==> src/rtl/lc3b_pkg.sv <==
// LC-3b shared definitions: opcodes, condition-code encoding, instruction field slices.
package lc3b_pkg;

  localparam int unsigned DataWidth = 16;
  localparam int          NumRegs   = 8;

  typedef logic [DataWidth-1:0] word_t;
  typedef logic [2:0]           reg_idx_t;
  typedef logic [2:0]           cc_t;
  typedef logic [3:0]           opcode_t;
  typedef logic [1:0]           sb_cnt_t;

  localparam sb_cnt_t SbCntMax = 2'd3;

  localparam opcode_t OpBr   = 4'h0;
  localparam opcode_t OpAdd  = 4'h1;
  localparam opcode_t OpLdb  = 4'h2;
  localparam opcode_t OpStb  = 4'h3;
  localparam opcode_t OpJsr  = 4'h4;
  localparam opcode_t OpAnd  = 4'h5;
  localparam opcode_t OpLdw  = 4'h6;
  localparam opcode_t OpStw  = 4'h7;
  localparam opcode_t OpRti  = 4'h8;
  localparam opcode_t OpXor  = 4'h9;
  localparam opcode_t OpJmp  = 4'hC;
  localparam opcode_t OpShf  = 4'hD;
  localparam opcode_t OpLea  = 4'hE;
  localparam opcode_t OpTrap = 4'hF;

  // Condition codes as {n, z, p}
  localparam cc_t CcN = 3'b100;
  localparam cc_t CcZ = 3'b010;
  localparam cc_t CcP = 3'b001;

  localparam int unsigned OpMsb      = 15;
  localparam int unsigned OpLsb      = 12;
  localparam int unsigned DrMsb      = 11;
  localparam int unsigned DrLsb      = 9;
  localparam int unsigned Sr1Msb     = 8;
  localparam int unsigned Sr1Lsb     = 6;
  localparam int unsigned Sr2Msb     = 2;
  localparam int unsigned Sr2Lsb     = 0;
  localparam int unsigned ImmSelBit  = 5;
  localparam int unsigned JsrModeBit = 11;

  localparam reg_idx_t LinkReg = 3'd7;

  function automatic opcode_t ir_opcode(input word_t ir);
    return ir[OpMsb:OpLsb];
  endfunction

  function automatic reg_idx_t ir_dr(input word_t ir);
    return ir[DrMsb:DrLsb];
  endfunction

  function automatic reg_idx_t ir_sr1(input word_t ir);
    return ir[Sr1Msb:Sr1Lsb];
  endfunction

  function automatic reg_idx_t ir_sr2(input word_t ir);
    return ir[Sr2Msb:Sr2Lsb];
  endfunction

  function automatic cc_t cc_of(input word_t data);
    if (data[DataWidth-1]) return CcN;
    else if (data == '0)   return CcZ;
    else                   return CcP;
  endfunction

endpackage

==> src/rtl/decode_stage_if.sv <==
// DE-latch input, writeback and AGEX-latch bundle between fetch, decode and execute.
interface decode_stage_if import lc3b_pkg::*; ();

  logic     de_v;
  word_t    de_npc;
  word_t    de_ir;
  logic     mem_stall;
  logic     sr_wb_en;
  reg_idx_t sr_wb_dr;
  word_t    sr_wb_data;
  logic     sr_ld_cc;

  logic     dep_stall;
  logic     v_de_br_stall;
  logic     agex_v;
  word_t    agex_npc;
  word_t    agex_ir;
  word_t    agex_sr1;
  word_t    agex_sr2;
  cc_t      agex_cc;
  reg_idx_t agex_dr;
  logic     agex_ld_reg;
  logic     agex_ld_cc;

  modport master (
    output de_v, de_npc, de_ir, mem_stall, sr_wb_en, sr_wb_dr, sr_wb_data, sr_ld_cc,
    input  dep_stall, v_de_br_stall, agex_v, agex_npc, agex_ir, agex_sr1, agex_sr2,
    input  agex_cc, agex_dr, agex_ld_reg, agex_ld_cc
  );

  modport slave (
    input  de_v, de_npc, de_ir, mem_stall, sr_wb_en, sr_wb_dr, sr_wb_data, sr_ld_cc,
    output dep_stall, v_de_br_stall, agex_v, agex_npc, agex_ir, agex_sr1, agex_sr2,
    output agex_cc, agex_dr, agex_ld_reg, agex_ld_cc
  );

endinterface

==> src/rtl/reg_file.sv <==
// 8x16 register file: two async read ports, one write port, write-before-read forwarding.
module reg_file import lc3b_pkg::*; (
  input  logic     clk,
  input  logic     rst_n,
  input  logic     we,
  input  reg_idx_t waddr,
  input  word_t    wdata,
  input  reg_idx_t raddr_a,
  output word_t    rdata_a,
  input  reg_idx_t raddr_b,
  output word_t    rdata_b
);

  word_t regs [NumRegs];

  // Storage write; async reset clears every register
  always_ff @(posedge clk or negedge rst_n) begin
    if (!rst_n) begin
      for (int i = 0; i < NumRegs; i++) regs[i] <= '0;
    end else if (we) begin
      regs[waddr] <= wdata;
    end
  end

  // Reads see a same-cycle write to the same index
  always_comb begin
    rdata_a = (we && (waddr == raddr_a)) ? wdata : regs[raddr_a];
    rdata_b = (we && (waddr == raddr_b)) ? wdata : regs[raddr_b];
  end

endmodule

==> src/rtl/decode_stage.sv <==
// LC-3b decode stage: field decode, register/CC scoreboard, CC register and AGEX latch.
module decode_stage import lc3b_pkg::*; (
  input logic           clk,
  input logic           rst_n,
  decode_stage_if.slave bus
);

  opcode_t      opcode;
  reg_idx_t     sr1_idx, sr2_idx, dr_idx;
  logic         use_sr1, use_sr2, use_cc, ld_reg, ld_cc, is_ctrl;
  word_t        sr1_data, sr2_data;
  cc_t          cc_q, cc_fwd;
  sb_cnt_t      reg_cnt [NumRegs];
  sb_cnt_t      cc_cnt;
  logic [NumRegs-1:0] reg_inc, reg_dec;
  logic         cc_inc, cc_dec, issue;
  logic         sr1_busy, sr2_busy, cc_busy, dep_stall;

  // A count of 1 that retires this very cycle no longer blocks the reader
  function automatic logic cnt_busy(input sb_cnt_t cnt, input logic retiring);
    return (cnt != 2'd0) && !((cnt == 2'd1) && retiring);
  endfunction

  // Saturating in-flight count; simultaneous inc and dec cancel
  function automatic sb_cnt_t cnt_next(input sb_cnt_t cnt, input logic inc, input logic dec);
    if (inc && !dec && (cnt != SbCntMax)) return cnt + 2'd1;
    if (dec && !inc && (cnt != 2'd0))     return cnt - 2'd1;
    return cnt;
  endfunction

  reg_file u_reg_file (
    .clk     (clk),
    .rst_n   (rst_n),
    .we      (bus.sr_wb_en),
    .waddr   (bus.sr_wb_dr),
    .wdata   (bus.sr_wb_data),
    .raddr_a (sr1_idx),
    .rdata_a (sr1_data),
    .raddr_b (sr2_idx),
    .rdata_b (sr2_data)
  );

  // Operand usage and destination per opcode
  always_comb begin
    opcode  = ir_opcode(bus.de_ir);
    sr1_idx = ir_sr1(bus.de_ir);
    sr2_idx = ir_sr2(bus.de_ir);
    dr_idx  = ir_dr(bus.de_ir);
    use_sr1 = 1'b0;
    use_sr2 = 1'b0;
    use_cc  = 1'b0;
    ld_reg  = 1'b0;
    ld_cc   = 1'b0;
    is_ctrl = 1'b0;
    case (opcode)
      OpAdd, OpAnd, OpXor: begin
        use_sr1 = 1'b1;
        use_sr2 = !bus.de_ir[ImmSelBit];
        ld_reg  = 1'b1;
        ld_cc   = 1'b1;
      end
      OpLdb, OpLdw, OpShf: begin
        use_sr1 = 1'b1;
        ld_reg  = 1'b1;
        ld_cc   = 1'b1;
      end
      OpStb, OpStw: begin
        use_sr1 = 1'b1;
        use_sr2 = 1'b1;
        sr2_idx = ir_dr(bus.de_ir);  // store data register sits in the DR field
      end
      OpLea: ld_reg = 1'b1;
      OpBr: begin
        use_cc  = 1'b1;
        is_ctrl = 1'b1;
      end
      OpJmp: begin
        use_sr1 = 1'b1;
        is_ctrl = 1'b1;
      end
      OpJsr: begin
        use_sr1 = !bus.de_ir[JsrModeBit];  // JSRR form reads a base register
        ld_reg  = 1'b1;
        dr_idx  = LinkReg;
        is_ctrl = 1'b1;
      end
      OpTrap: begin
        ld_reg  = 1'b1;
        dr_idx  = LinkReg;
        is_ctrl = 1'b1;
      end
      OpRti:   is_ctrl = 1'b1;
      default: ;
    endcase
  end

  // Dependency check, issue and per-counter inc/dec requests
  always_comb begin
    sr1_busy  = use_sr1 && cnt_busy(reg_cnt[sr1_idx],
                                    bus.sr_wb_en && (bus.sr_wb_dr == sr1_idx));
    sr2_busy  = use_sr2 && cnt_busy(reg_cnt[sr2_idx],
                                    bus.sr_wb_en && (bus.sr_wb_dr == sr2_idx));
    cc_busy   = use_cc && cnt_busy(cc_cnt, bus.sr_ld_cc);
    dep_stall = bus.de_v && (sr1_busy || sr2_busy || cc_busy);
    issue     = bus.de_v && !dep_stall && !bus.mem_stall;
    for (int i = 0; i < NumRegs; i++) begin
      reg_inc[i] = issue && ld_reg && (dr_idx == reg_idx_t'(i));
      reg_dec[i] = bus.sr_wb_en && (bus.sr_wb_dr == reg_idx_t'(i));
    end
    cc_inc = issue && ld_cc;
    cc_dec = bus.sr_ld_cc;
    cc_fwd = bus.sr_ld_cc ? cc_of(bus.sr_wb_data) : cc_q;
  end

  assign bus.dep_stall     = dep_stall;
  assign bus.v_de_br_stall = bus.de_v && is_ctrl;

  // Scoreboard counters; over/underflow saturates and is flagged in simulation
  always_ff @(posedge clk or negedge rst_n) begin
    if (!rst_n) begin
      for (int i = 0; i < NumRegs; i++) reg_cnt[i] <= '0;
      cc_cnt <= '0;
    end else begin
      for (int i = 0; i < NumRegs; i++) begin
        assert (!(reg_inc[i] && !reg_dec[i] && (reg_cnt[i] == SbCntMax)))
          else $error("scoreboard overflow on R%0d", i);
        assert (!(reg_dec[i] && !reg_inc[i] && (reg_cnt[i] == 2'd0)))
          else $error("scoreboard underflow on R%0d", i);
        reg_cnt[i] <= cnt_next(reg_cnt[i], reg_inc[i], reg_dec[i]);
      end
      assert (!(cc_inc && !cc_dec && (cc_cnt == SbCntMax))) else $error("CC count overflow");
      assert (!(cc_dec && !cc_inc && (cc_cnt == 2'd0)))     else $error("CC count underflow");
      cc_cnt <= cnt_next(cc_cnt, cc_inc, cc_dec);
    end
  end

  // Architectural condition codes, loaded from writeback data
  always_ff @(posedge clk or negedge rst_n) begin
    if (!rst_n) begin
      cc_q <= CcZ;
    end else if (bus.sr_ld_cc) begin
      cc_q <= cc_of(bus.sr_wb_data);
    end
  end

  // AGEX latch; frozen while memory stalls
  always_ff @(posedge clk or negedge rst_n) begin
    if (!rst_n) begin
      bus.agex_v      <= 1'b0;
      bus.agex_npc    <= '0;
      bus.agex_ir     <= '0;
      bus.agex_sr1    <= '0;
      bus.agex_sr2    <= '0;
      bus.agex_cc     <= '0;
      bus.agex_dr     <= '0;
      bus.agex_ld_reg <= 1'b0;
      bus.agex_ld_cc  <= 1'b0;
    end else if (!bus.mem_stall) begin
      bus.agex_v      <= bus.de_v && !dep_stall;
      bus.agex_npc    <= bus.de_npc;
      bus.agex_ir     <= bus.de_ir;
      bus.agex_sr1    <= sr1_data;
      bus.agex_sr2    <= sr2_data;
      bus.agex_cc     <= cc_fwd;
      bus.agex_dr     <= dr_idx;
      bus.agex_ld_reg <= ld_reg;
      bus.agex_ld_cc  <= ld_cc;
    end
  end

endmodule

==> src/flat_wrapper.sv <==
// flat-port wrapper written by rule: the top's interface ports become plain ports
module decode_stage_flat import lc3b_pkg::*;
  (clk, rst_n, bus_de_v, bus_de_npc, bus_de_ir, bus_mem_stall, bus_sr_wb_en, bus_sr_wb_dr, bus_sr_wb_data, bus_sr_ld_cc, bus_dep_stall, bus_v_de_br_stall, bus_agex_v, bus_agex_npc, bus_agex_ir, bus_agex_sr1, bus_agex_sr2, bus_agex_cc, bus_agex_dr, bus_agex_ld_reg, bus_agex_ld_cc);
  decode_stage_if bus_i ();
  input logic clk;
  input logic rst_n;
  input wire logic [$bits(bus_i.de_v)-1:0] bus_de_v;
  input wire logic [$bits(bus_i.de_npc)-1:0] bus_de_npc;
  input wire logic [$bits(bus_i.de_ir)-1:0] bus_de_ir;
  input wire logic [$bits(bus_i.mem_stall)-1:0] bus_mem_stall;
  input wire logic [$bits(bus_i.sr_wb_en)-1:0] bus_sr_wb_en;
  input wire logic [$bits(bus_i.sr_wb_dr)-1:0] bus_sr_wb_dr;
  input wire logic [$bits(bus_i.sr_wb_data)-1:0] bus_sr_wb_data;
  input wire logic [$bits(bus_i.sr_ld_cc)-1:0] bus_sr_ld_cc;
  output wire logic [$bits(bus_i.dep_stall)-1:0] bus_dep_stall;
  output wire logic [$bits(bus_i.v_de_br_stall)-1:0] bus_v_de_br_stall;
  output wire logic [$bits(bus_i.agex_v)-1:0] bus_agex_v;
  output wire logic [$bits(bus_i.agex_npc)-1:0] bus_agex_npc;
  output wire logic [$bits(bus_i.agex_ir)-1:0] bus_agex_ir;
  output wire logic [$bits(bus_i.agex_sr1)-1:0] bus_agex_sr1;
  output wire logic [$bits(bus_i.agex_sr2)-1:0] bus_agex_sr2;
  output wire logic [$bits(bus_i.agex_cc)-1:0] bus_agex_cc;
  output wire logic [$bits(bus_i.agex_dr)-1:0] bus_agex_dr;
  output wire logic [$bits(bus_i.agex_ld_reg)-1:0] bus_agex_ld_reg;
  output wire logic [$bits(bus_i.agex_ld_cc)-1:0] bus_agex_ld_cc;
  assign bus_i.de_v = bus_de_v;
  assign bus_i.de_npc = bus_de_npc;
  assign bus_i.de_ir = bus_de_ir;
  assign bus_i.mem_stall = bus_mem_stall;
  assign bus_i.sr_wb_en = bus_sr_wb_en;
  assign bus_i.sr_wb_dr = bus_sr_wb_dr;
  assign bus_i.sr_wb_data = bus_sr_wb_data;
  assign bus_i.sr_ld_cc = bus_sr_ld_cc;
  assign bus_dep_stall = bus_i.dep_stall;
  assign bus_v_de_br_stall = bus_i.v_de_br_stall;
  assign bus_agex_v = bus_i.agex_v;
  assign bus_agex_npc = bus_i.agex_npc;
  assign bus_agex_ir = bus_i.agex_ir;
  assign bus_agex_sr1 = bus_i.agex_sr1;
  assign bus_agex_sr2 = bus_i.agex_sr2;
  assign bus_agex_cc = bus_i.agex_cc;
  assign bus_agex_dr = bus_i.agex_dr;
  assign bus_agex_ld_reg = bus_i.agex_ld_reg;
  assign bus_agex_ld_cc = bus_i.agex_ld_cc;
  decode_stage u_core (.clk(clk), .rst_n(rst_n), .bus(bus_i));
endmodule
==> config.mk <==
export PLATFORM = asap7
export DESIGN_NAME = decode_stage_flat
export DESIGN_NICKNAME = d
export VERILOG_FILES = /design/src/rtl/lc3b_pkg.sv /design/src/rtl/decode_stage_if.sv /design/src/rtl/reg_file.sv /design/src/rtl/decode_stage.sv /design/src/flat_wrapper.sv
export SDC_FILE = /design/constraint.sdc
export NUM_CORES = 1
export LEC_CHECK = 0
export BUFFER_PORTS_ARGS = -buffer_cell BUFx2_ASAP7_75t_R
export CELL_PAD_IN_SITES_DETAIL_PLACEMENT = 0
export CELL_PAD_IN_SITES_GLOBAL_PLACEMENT = 1
export CORE_MARGIN = 2
export CORE_UTILIZATION = 49
export CORNER = BC
export CTS_BUF_LIST = BUFx8_ASAP7_75t_R
export DETAILED_ROUTE_END_ITERATION = 12
export PLACE_DENSITY = 0.83
export SETUP_SLACK_MARGIN = 5.0
export SLEW_MARGIN = 20
export SYNTH_ARGS = -nofsm -noshare
export SYNTH_HDL_FRONTEND = slang
export SYNTH_SLANG_ARGS = --single-unit
==> constraint.sdc <==
# times in ps, capacitances in fF
create_clock -name clk -period 890 [get_ports clk]
set_input_delay 178 -clock clk [delete_from_list [all_inputs] [get_ports clk]]
set_output_delay 178 -clock clk [all_outputs]
set_load 5 [all_outputs]
==> asap7_excerpts/config.mk <==
# From asap7/config.mk (excerpt)
# The design's config.mk overrides what is set with ?=.
export DONT_USE_CELLS          = *x1p*_ASAP7* *xp*_ASAP7*
export DONT_USE_CELLS          += SDF* ICG*
export PLACE_DENSITY ?= 0.60
export MIN_ROUTING_LAYER       ?= M2
export MIN_CLK_ROUTING_LAYER   ?= M4
export MAX_ROUTING_LAYER       ?= M7
==> asap7_excerpts/tech.lef <==
# From asap7/lef/asap7_tech_1x_201209.lef (excerpt)
LAYER M2
  TYPE ROUTING ;
  DIRECTION HORIZONTAL ;
  WIDTH 0.018 ;
  PITCH 0.045 0.036 ;
END M2
LAYER M3
  TYPE ROUTING ;
  DIRECTION VERTICAL ;
  PITCH 0.036 ;
  WIDTH 0.018 ;
END M3
LAYER M4
  TYPE ROUTING ;
  DIRECTION HORIZONTAL ;
  PITCH 0.048 ;
  WIDTH 0.024 ;
END M4
LAYER M5
  TYPE ROUTING ;
  DIRECTION VERTICAL ;
  PITCH 0.048 ;
  WIDTH 0.024 ;
END M5
LAYER M6
  TYPE ROUTING ;
  DIRECTION HORIZONTAL ;
  PITCH 0.064 ;
  WIDTH 0.032 ;
END M6
LAYER M7
  TYPE ROUTING ;
  DIRECTION VERTICAL ;
  PITCH 0.064 ;
  WIDTH 0.032 ;
  TYPE ROUTING ;
  DIRECTION VERTICAL ;
END M7
# From asap7/lef/asap7sc7p5t_28_R_1x_220121a.lef (excerpt)
SITE asap7sc7p5t
  CLASS CORE ;
  SIZE 0.054 BY 0.270 ;
END asap7sc7p5t
==> asap7_excerpts/setRC.tcl <==
# From asap7/setRC.tcl (excerpt)
# Resistance in kohm and capacitance in fF, per um of wire. Final timing uses extracted values instead.
set_layer_rc -layer M2 -resistance 4.62311E-02 -capacitance 1.84542E-01
set_layer_rc -layer M3 -resistance 3.63251E-02 -capacitance 1.53955E-01
set_layer_rc -layer M4 -resistance 2.03083E-02 -capacitance 1.89434E-01
set_layer_rc -layer M5 -resistance 1.93005E-02 -capacitance 1.71593E-01
set_layer_rc -layer M6 -resistance 1.18619E-02 -capacitance 1.76146E-01
set_layer_rc -layer M7 -resistance 1.25311E-02 -capacitance 1.47030E-01
set_wire_rc -signal -resistance 3.23151E-02 -capacitance 1.73323E-01
set_wire_rc -clock -resistance 5.13971E-02 -capacitance 1.44549E-01
==> asap7_excerpts/cells.lib <==
/* Parts of the Liberty data used for synthesis and timing (excerpt, values as in the source).
   Cells: for some kinds of gate, the type with the most instances after synthesis (run 1). Some
   cells of the worst setup path after layout (run 1) are included. Delay tables are given for some
   arcs of that path. Units and nominal conditions, the same in each file, are given once.
   Everything else is left out. */
/* asap7/lib/NLDM/asap7sc7p5t_AO_RVT_FF_nldm_211120.lib.gz */
library (asap7sc7p5t_AO_RVT_FF_nldm_211120) {
  delay_model : table_lookup;
  capacitive_load_unit (1,ff);
  leakage_power_unit : "1pW";
  time_unit : "1ps";
  voltage_unit : "1V";
  input_threshold_pct_fall : 50;
  input_threshold_pct_rise : 50;
  nom_temperature : 0;
  nom_voltage : 0.77;
  output_threshold_pct_fall : 50;
  output_threshold_pct_rise : 50;
  slew_lower_threshold_pct_fall : 10;
  slew_lower_threshold_pct_rise : 10;
  slew_upper_threshold_pct_fall : 90;
  slew_upper_threshold_pct_rise : 90;
  operating_conditions (PVT_0P77V_0C) {
    process : 1;
    temperature : 0;
    voltage : 0.77;
  }
  lu_table_template (delay_template_7x7_x1) {
    variable_1 : input_net_transition;
    variable_2 : total_output_net_capacitance;
  }
  cell (AO21x1_ASAP7_75t_R) {
    area : 0.08748;
    leakage_power () {
      value : 82.0151;
    }
    pin (Y) {
      direction : output;
      function : "(A1 * A2) + (B)";
      timing () {
        related_pin : "A2";
        timing_sense : positive_unate;
        timing_type : combinational;
        cell_rise (delay_template_7x7_x1) {
          index_1 ("5, 10, 20, 40, 80, 160, 320");
          index_2 ("0.72, 1.44, 2.88, 5.76, 11.52, 23.04, 46.08");
          values ( \
            "12.3905, 14.6609, 18.7278, 26.4243, 41.5564, 71.7318, 132", \
            "13.773, 16.0403, 20.1113, 27.8128, 42.9539, 73.1253, 133.401", \
            "15.9433, 18.2661, 22.3658, 30.0145, 45.1426, 75.31, 135.583", \
            "18.6427, 20.9522, 25.113, 32.9493, 48.1292, 78.3025, 138.572", \
            "22.2918, 24.644, 28.7704, 36.5386, 51.8416, 82.3442, 142.557", \
            "26.7957, 29.3292, 33.5759, 41.3537, 56.4963, 86.8103, 147.537", \
            "31.6977, 34.6586, 39.2014, 47.1008, 62.3716, 92.7601, 153.257" \
          );
        }
      }
    }
    pin (A1) {
      direction : input;
      capacitance : 0.620008;
    }
    pin (A2) {
      direction : input;
      capacitance : 0.634173;
    }
    pin (B) {
      direction : input;
      capacitance : 0.634463;
    }
  }
}
/* asap7/lib/NLDM/asap7sc7p5t_INVBUF_RVT_FF_nldm_220122.lib.gz */
library (asap7sc7p5t_INVBUF_RVT_FF_nldm_211120) {
  lu_table_template (delay_template_7x7_x1) {
    variable_1 : input_net_transition;
    variable_2 : total_output_net_capacitance;
  }
  cell (BUFx2_ASAP7_75t_R) {
    area : 0.0729;
    leakage_power () {
      value : 86.9786;
    }
    pin (Y) {
      direction : output;
      function : "A";
    }
    pin (A) {
      direction : input;
      capacitance : 0.577042;
    }
  }
  cell (BUFx3_ASAP7_75t_R) {
    area : 0.08748;
    pin (Y) {
      direction : output;
      function : "A";
      timing () {
        related_pin : "A";
        timing_sense : positive_unate;
        timing_type : combinational;
        cell_rise (delay_template_7x7_x1) {
          index_1 ("5, 10, 20, 40, 80, 160, 320");
          index_2 ("1.44, 2.88, 5.76, 11.52, 23.04, 46.08, 92.16");
          values ( \
            "11.5991, 13.2707, 16.1685, 21.4832, 31.7658, 52.1587, 92.8633", \
            "13.1278, 14.7776, 17.6644, 22.9715, 33.2555, 53.6453, 94.3518", \
            "15.8255, 17.495, 20.3944, 25.6585, 35.9459, 56.3511, 97.0527", \
            "19.397, 21.1285, 24.0605, 29.4169, 39.6587, 60.0748, 100.767", \
            "24.01, 25.8579, 28.8689, 34.2457, 44.549, 64.9698, 105.804", \
            "29.7434, 31.8028, 35.0564, 40.4207, 50.6544, 71.1613, 111.883", \
            "36.184, 38.5544, 42.1955, 48.0169, 58.3653, 78.6883, 119.356" \
          );
        }
      }
    }
    pin (A) {
      direction : input;
      capacitance : 0.693513;
    }
  }
  cell (INVx1_ASAP7_75t_R) {
    area : 0.04374;
    pin (Y) {
      direction : output;
      function : "!A";
      timing () {
        related_pin : "A";
        timing_sense : negative_unate;
        timing_type : combinational;
        cell_rise (delay_template_7x7_x1) {
          index_1 ("5, 10, 20, 40, 80, 160, 320");
          index_2 ("0.72, 1.44, 2.88, 5.76, 11.52, 23.04, 46.08");
          values ( \
            "5.14806, 7.10554, 10.9386, 18.4988, 33.611, 63.8098, 124.057", \
            "6.61307, 8.77241, 12.5882, 20.1878, 35.2695, 65.3812, 125.717", \
            "8.68634, 11.5546, 16.0743, 23.6779, 38.7117, 68.7532, 129.057", \
            "11.5826, 15.3862, 21.4407, 30.6086, 45.8807, 76.0423, 136.01", \
            "15.5679, 20.7902, 28.861, 41.2033, 59.6935, 89.9615, 149.886", \
            "21.3729, 28.3053, 39.0587, 55.8996, 80.5968, 117.616, 178.899", \
            "30.1036, 39.2435, 53.6985, 75.924, 109.691, 159.007, 233.942" \
          );
        }
      }
    }
    pin (A) {
      direction : input;
      capacitance : 0.683716;
    }
  }
}
/* asap7/lib/NLDM/asap7sc7p5t_SIMPLE_RVT_FF_nldm_211120.lib.gz */
library (asap7sc7p5t_SIMPLE_RVT_FF_nldm_250407) {
  cell (AND2x2_ASAP7_75t_R) {
    area : 0.08748;
    cell_leakage_power : 91.3895;
    leakage_power () {
      value : 91.3895;
    }
    pin (Y) {
      direction : output;
      function : "(A * B)";
    }
    pin (A) {
      direction : input;
      capacitance : 0.565527;
    }
    pin (B) {
      direction : input;
      capacitance : 0.577011;
    }
  }
  cell (NOR2x1_ASAP7_75t_R) {
    area : 0.08748;
    cell_leakage_power : 45.8729;
    leakage_power () {
      value : 45.8729;
    }
    pin (Y) {
      direction : output;
      function : "(!A * !B)";
    }
    pin (A) {
      direction : input;
      capacitance : 1.08944;
    }
    pin (B) {
      direction : input;
      capacitance : 1.10419;
    }
  }
}
/* asap7/lib/NLDM/asap7sc7p5t_SEQ_RVT_FF_nldm_220123.lib */
library (asap7sc7p5t_SEQ_RVT_FF_nldm_220123) {
  cell (DFFASRHQNx1_ASAP7_75t_R) {
    area : 0.37908;
    leakage_power () {
      value : 190.671;
    }
    pin (QN) {
      direction : output;
      function : "IQN";
    }
    pin (CLK) {
      direction : input;
      capacitance : 0.503152;
    }
    pin (D) {
      direction : input;
      capacitance : 0.623429;
    }
    pin (RESETN) {
      direction : input;
      capacitance : 0.802909;
    }
    pin (SETN) {
      direction : input;
      capacitance : 1.16446;
    }
    ff (IQN,IQNN) {
      clear : "!SETN";
      clocked_on : "CLK";
      next_state : "!D";
      preset : "!RESETN";
    }
  }
}
======== The excerpt's cells in the synthesized netlist (run 1) ========
cells by type
  cell              number  area of all instances (um^2)
  AO21x1            366     32.018
  DFFASRHQNx1       222     84.156
  AND2x2            138     12.072
  NOR2x1            138     12.072
  BUFx2             133     9.696
  INVx1             119     5.205
  BUFx3             4       0.350
  other types (33)  422     47.793
  all cells         1542    203.362

======== Worst setup path after layout (run 1), arc by arc ========
With extracted wires. A load is pins plus wire; the timer also models wire resistance, so a delay can differ from the table's value at that load.
start of the path
  kind .................................... input port to output port
  input arrival ........................... 178.0 ps
arcs
  cell     pins   transitions  input wire delay (ps)  slew at the input (ps)  fanout  load capacitance (fF)  cell delay (ps)  arrival at the output (ps)
  BUFx2    A->Y   fall->fall   0.1                    0.4                     2       1.47                   11.9             190.0
  INVx1    A->Y   fall->rise   0.1                    7.0                     35      27.53                  69.0             259.1
  BUFx3    A->Y   rise->rise   15.6                   184.7                   29      25.83                  47.5             322.2
  AO211x2  C->Y   rise->rise   16.4                   78.9                    1       0.70                   29.4             368.0
  AO21x1   A2->Y  rise->rise   0.1                    9.2                     1       0.66                   13.3             381.4
  AO32x1   B1->Y  rise->rise   0.1                    8.6                     4       3.67                   27.2             408.7
  OAI21x1  A2->Y  rise->fall   0.8                    28.4                    1       0.69                   9.0              418.5
  OA21x2   A2->Y  fall->fall   0.1                    11.5                    1       0.67                   17.4             436.0
  BUFx2    A->Y   fall->fall   0.1                    6.1                     1       5.79                   19.1             455.1
at the end point
  data arrival time ....................... 456.4 ps
  required time ........................... 712.0 ps
  slack ................................... 255.6 ps

==> results of run 1 <==
==> critical path: cells and delay by family <==
family / cells / cell delay [ps]
buf+inv: 4 / 147
compound gates: 5 / 96
==> how the worst max path moves through the flow <==
| stage | cells past startpoint | slack (ps) | to |
|---|---|---|---|
| detailed placement | 9 | 267 | bus_dep_stall |
| global placement | 9 | 267 | bus_dep_stall |
| CTS | 9 | 267 | bus_dep_stall |
| global route | 9 | 254 | bus_dep_stall |
| finish | 9 | 256 | bus_dep_stall |
| floorplan | 9 | 368 | bus_dep_stall |
==> through the flow <==
step	hold WS [ps]	setup WS (ps)	total power, mW
2_1_floorplan	35.2	368	0.777
3_3_place_gp	36.3	267	0.839
3_5_place_dp	36.6	267	0.842
4_1_cts	36.9	267	1.15
5_1_grt	38.2	254	1.19
6_report	36.8	256	1.15
==> cell usage after synthesis <==
master,number,area (sq um)
AOI22x1,3,0.437
AND3x1,75,6.56
BUFx6f,3,0.437
BUFx4f,2,0.233
AO221x1,29,4.23
INVx2,1,0.0583
OA21x2,35,3.57
OR3x2,3,0.306
AO22x1,2,0.262
XOR2x1,1,0.175
INVx1,119,5.21
DFFASRHQNx1,222,84.2
XNOR2x2,6,0.962
BUFx3,4,0.350
AO211x2,4,0.933
TIEHIx1,1,0.0437
OR4x1,4,0.408
AND4x1,10,1.02
NOR3x1,4,0.642
NAND2x1,40,3.50
OA211x2,81,9.45
OAI21x1,8,0.933
NAND2x2,6,0.875
AOI221x1,5,1.02
XNOR2x1,2,0.350
AND4x2,2,0.233
AOI21x1,15,1.75
OR3x4,1,0.131
NOR2x1,138,12.1
AO32x1,2,0.233
BUFx2,133,9.70
AND2x2,138,12.1
OR3x1,20,1.75
AO21x1,366,32.0
AO221x2,3,0.481
AOI211x1,19,3.32
OR2x2,30,2.62
XOR2x2,1,0.160
OR5x1,2,0.233
OA221x2,2,0.467
==> layer usage <==
metal  vias to the layer above  routed length [um]  track usage (%)
M5                           0                 112             1.62
M3                        1140                2260             18.2
M7                           -                   0                0
M4                          96                 716             2.87
M1                        5569                   -                -
M2                        8769                2080             26.7
M6                           0                   0                0
==> area by class of cell <==
class	instances	area (sq um)	area share, %
Inverter	120	5.26	2.34
Clock inverter	16	1.15	0.513
Tie cell	222	9.71	4.32
Clock buffer	32	5.60	2.49
Tap cell	148	4.32	1.92
Sequential cell	222	84.2	37.5
Multi-Input combinational cell	1057	103	45.9
Timing Repair Buffer	147	11.3	5.03
==> kinds of logic after synthesis <==
family / share of synthesized area, %
compound gates: 29.1
simple gates: 20.9
buf+inv: 7.86
flops: 41.4
xor+xnor: 0.810
other cells: 0.0215
==> where the power goes <==
| group | switching (mW) | total, mW | internal (mW) |
|---|---|---|---|
| Clock | 0.144 | 0.312 | 0.168 |
| Combinational | 0.185 | 0.381 | 0.196 |
| Sequential | 0.0626 | 0.459 | 0.396 |
==> cell usage in the layout (no fill, tap or decap), types with 2 or more instances in the layout <==
cell type,synthesis,final
AO22x1,2,2
AND4x1,10,10
NAND2x1,40,40
OA211x2,81,81
AO221x2,3,3
OR5x1,2,2
AO221x1,29,29
NAND2x2,6,6
INVx1,119,129
XNOR2x1,2,2
BUFx3,4,13
OAI21x1,8,8
OR3x1,20,20
OA21x2,35,35
AND4x2,2,2
OR3x2,3,3
NOR2x1,138,138
BUFx2,133,130
AND3x1,75,75
BUFx8,0,32
AO211x2,4,4
AOI21x1,15,15
AOI221x1,5,5
AOI211x1,19,19
NOR3x1,4,4
XNOR2x2,6,6
AND2x2,138,138
OR2x2,30,30
DFFASRHQNx1,222,222
INVx2,1,4
OA221x2,2,2
AOI22x1,3,3
AO21x1,366,366
TIEHIx1,1,222
AO32x1,2,2
OR4x1,4,4
==> results.sh, run 1 <==
export IMPL_whs_path_depth=1
export IMPL_p_per_area_nw_per_um2=5130
export IMPL_clock_latency_ps=66
export IMPL_path_clk_slew_ps=11
export IMPL_diodes=0
export IMPL_layout_drive_gt1_share_pct=27.4
export IMPL_placeableCoreArea_sq_um=406
export IMPL_crit_path_max_fanout=35
export IMPL_r2r_start="u_core.reg_cnt[8]$_DFFE_PN0P_"
export IMPL_clock_skew_ps=6.33
export IMPL_fin_tns_setup_ps=0
export IMPL_grt_pass1_vias=13300
export IMPL_avgSynthCellArea_sq_um=0.132
export IMPL_slew_headroom_pct=22.1
export IMPL_largest_register_ffs=128
export IMPL_drc=0
export IMPL_maxSlewViolCount=0
export IMPL_clock_fmax_ghz=1.58
export IMPL_post_cts_setup_buffers=0
export IMPL_vias=15600
export IMPL_cts_tree="built"
export IMPL_hold_path_end="u_core.cc_q[0]$_DFF_PN0_"
export IMPL_syn_cell_area_sq_um=203
export IMPL_row_count=74
export IMPL_cp_startpoint="bus_de_ir[6]"
export IMPL_cp_data_arrival_time_ps=456
export IMPL_grt_overflow=0
export IMPL_clock_sinks=222
export IMPL_fin_util_pct=55.4
export IMPL_numPortBuffers=131
export IMPL_synthCells=1542
export IMPL_min_period_ps=634
export IMPL_critPathSlowestCell="INVx1"
export IMPL_syn2layout_area_growth_pct=10.5
export IMPL_initial_core_util_pct=50.1
export IMPL_final_cells=1964
export IMPL_min_path_type="register to register"
export IMPL_fin_nets=1854
export IMPL_clockBufferDepth=3
export IMPL_regToRegEndpoint="u_core.reg_cnt[2]$_DFFE_PN0P_"
export IMPL_finalInstanceArea_sq_um=225
export IMPL_cts_buffers=27
export IMPL_via_per_inst=7.93
export IMPL_synth_cell_type_count=40
export IMPL_power_leakage_nw=110
export IMPL_synth_seq_cells=222
export IMPL_largest_register="u_core.u_reg_file.regs"
export IMPL_rr_worst_depth=9
export IMPL_wl_um=5170
export IMPL_die_w_um=24.4
export IMPL_h_tree_depth=1
export IMPL_fill_cells=2219
export IMPL_finalSetupViolCount=0
export IMPL_tightestPinTransition_ps=249
export IMPL_grt_use_total_pct=10.0
export IMPL_rsz0062_at_grt="no"
export IMPL_wire_per_inst_um=2.63
export IMPL_die_h_um=24.4
export IMPL_drtPass1Iterations=4
export IMPL_worstHoldStart="u_core.cc_q[0]$_DFF_PN0_"
export IMPL_r2r_setup_slack_ps=586
export IMPL_gp_congestion=0.575
export IMPL_crit_required_ps=712
export IMPL_die_area_sq_um=594
export IMPL_critical_path_class="input pin to output pin"
export IMPL_drt_iter0_markers=549
export IMPL_holdBufCountCts=0
export IMPL_yosysSeqAreaShare_pct=41.4
export IMPL_grt_max_degree=86
export IMPL_startpoint_type="input pin"
export IMPL_cts_root_buffer="BUFx8"
export IMPL_ys_warn_count=1
export IMPL_finalHoldViolCount=0
export IMPL_ioPinCount=132
export IMPL_grt_pass1_wl_um=7700
export IMPL_dp_cells=1914
export IMPL_hpwl_um=3420
export IMPL_postRouteAntennaNets=0
export IMPL_finalCritPeriodShare_pct=71.3
export IMPL_status="complete, no violations"
export IMPL_ir_drop_v=0.00163
export IMPL_post_cts_resized=0
export IMPL_maxCapViolations=0
export IMPL_worst_setup_path_end_kind="output pin"
export IMPL_cpMostUsedCell="BUFx2"
export IMPL_path_cells="BUFx2 > INVx1 > BUFx3 > AO211x2 > AO21x1 > AO32x1 > OAI21x1 > OA21x2 > BUFx2"
export IMPL_postPlaceCellArea_sq_um=217
export IMPL_critPathMaxStageDelay_ps=69
Note: power is estimated with default switching activity, not from simulation.
==> run 2, diff against run 1 <==
clock period = 640 ps   (was 890 ps; I/O delays follow)
==> run 2 against run 1 <==
Net effect: worst setup slack got worse by 150 ps; via count decreased by 0.53%; clock power increased by 38%; largest cell class unchanged; final cell count decreased by 0.20%; sequential share of layout area about the same; sequential power increased by 39%; highest routed layer unchanged; first-iteration DRC count decreased by 22%; global-route usage increased by 0.050 points; power increased by 39%.
==> results.sh, run 2 (synthesized netlist as in run 1, its figures left out) <==
export IMPL_drc=0
export IMPL_fin_ws_ps=106
export IMPL_grt_overflow=0
export IMPL_grt_use_total_pct=10.1
export IMPL_min_period_ps=534
export IMPL_h_tree_depth=1
export IMPL_layout_common_cells="AO21x1 (366), DFFASRHQNx1 (222), TIEHIx1 (222)"
export IMPL_p_total_mw=1.60
export IMPL_cp_data_arrival_time_ps=406
export IMPL_ioPinCount=132
export IMPL_post_cts_resized=0
export IMPL_row_count=74
export IMPL_drtPass1Iterations=4
export IMPL_crit_required_ps=512
export IMPL_finalHoldViolCount=0
export IMPL_placeableCoreArea_sq_um=406
export IMPL_startpoint_type="input pin"
export IMPL_clock_skew_ps=3.69
export IMPL_rsz0062_at_grt="no"
export IMPL_clock_latency_ps=64
export IMPL_power_leakage_nw=110
export IMPL_clock_sinks=222
export IMPL_layout_drive_gt1_share_pct=27.5
export IMPL_dp_slack_ps=119
export IMPL_cts_buffers=26
export IMPL_maxSlewViolCount=0
export IMPL_grt_pass1_wl_um=7730
export IMPL_diodes=0
export IMPL_rr_worst_depth=9
export IMPL_largest_register="u_core.u_reg_file.regs"
export IMPL_ir_drop_v=0.00235
export IMPL_initial_core_util_pct=50.1
export IMPL_die_area_sq_um=594
export IMPL_fin_nets=1854
export IMPL_finalCritPeriodShare_pct=83.4
export IMPL_grt_max_degree=88
export IMPL_p_per_area_nw_per_um2=7120
export IMPL_holdBufCountCts=0
export IMPL_vias=15500
export IMPL_status="complete, no violations"
export IMPL_die_w_um=24.4
export IMPL_cts_root_buffer="BUFx8"
export IMPL_fin_util_pct=55.3
export IMPL_slew_headroom_pct=25.6
export IMPL_postRouteAntennaNets=0
export IMPL_cts_tree="built"
export IMPL_maxCapViolations=0
export IMPL_whs_path_depth=1
export IMPL_numPortBuffers=131
export IMPL_die_h_um=24.4
export IMPL_fill_cells=2177
export IMPL_path_clk_slew_ps=11
export IMPL_post_cts_setup_buffers=0
export IMPL_finalSetupViolCount=0
export IMPL_hpwl_um=3360
export IMPL_tightestPinTransition_ps=238
export IMPL_crit_path_max_fanout=31
export IMPL_min_path_type="register to register"
export IMPL_syn2layout_area_growth_pct=10.4
export IMPL_wire_per_inst_um=2.64
export IMPL_gp_congestion=0.582
export IMPL_worst_setup_path_end_kind="output pin"
export IMPL_clock_fmax_ghz=1.87
export IMPL_drt_iter0_markers=428
export IMPL_grt_pass1_vias=13300
export IMPL_r2r_setup_slack_ps=341
export IMPL_clockBufferDepth=3
export IMPL_critical_path_class="input pin to output pin"
export IMPL_via_per_inst=7.90
export IMPL_fin_tns_setup_ps=0
export IMPL_wl_um=5170
export IMPL_final_common_cell="AO21x1"
export IMPL_largest_register_ffs=128
==> run 2: cell types whose count changed in the layout (fill, tap and decap cells not counted), sizes merged <==
cell / delta
CKINVDC: -1
BUF: +3
INV: -6
==> run 2: routing by layer <==
metal / global-route usage, % / wire (um) / vias up
M4: 2.69 / 705 / 83
M5: 1.36 / 90 / 0
M2: 26.9 / 2070 / 8709
M6: 0 / 0 / 0
M3: 18.6 / 2300 / 1133
M1: - / - / 5566
M7: 0 / 0 / -
==> run 2: cell type report <==
type,count,area [sq um],share of cell area (%)
multi-input combinational,1057,103,46.0
sequential,222,84.2,37.5
timing repair buffer,148,11.4,5.09
tie,222,9.71,4.33
clock buffer,34,5.95,2.65
inverter,120,5.26,2.34
tap,148,4.32,1.92
clock inverter,9,0.467,0.208
==> run 2: final timing paths <==
| kind | from | end |
|---|---|---|
| min in group asynchronous | rst_n | u_core.bus.agex_npc[0]$_DFFE_PN0N_ |
| max in group asynchronous | rst_n | u_core.reg_cnt[15]$_DFFE_PN0P_ |
| worst min-delay path | u_core.cc_q[0]$_DFF_PN0_ | u_core.cc_q[0]$_DFF_PN0_ |
| worst max register to register | u_core.reg_cnt[8]$_DFFE_PN0P_ | u_core.reg_cnt[2]$_DFFE_PN0P_ |
| worst max-delay path | bus_de_ir[8] | bus_dep_stall |
| worst min register to register | u_core.cc_q[0]$_DFF_PN0_ | u_core.cc_q[0]$_DFF_PN0_ |
==> run 2: stage by stage <==
step / instances / area (sq um) / hold WS [ps]
finish: 1960 / 224 / 38.9
global route: 1960 / 224 / 39.3
CTS: 1959 / 224 / 38.6
detailed placement: 1916 / 218 / 37.4
global placement: 1916 / 218 / 36.5
floorplan: 1763 / 213 / 35.2
==> run 2: worst max-delay path: stages <==
cell and delay (ps):
BUFx2 38, INVx1 91, AO211x2 38, AO21x1 13, AO32x1 28, OAI21x1 9, OA21x2 17, BUFx2 19
==> run 2: report_power, final <==
part / internal, mW / switching [mW]
Clock: 0.242 / 0.189
Combinational: 0.273 / 0.258
Sequential: 0.551 / 0.0848
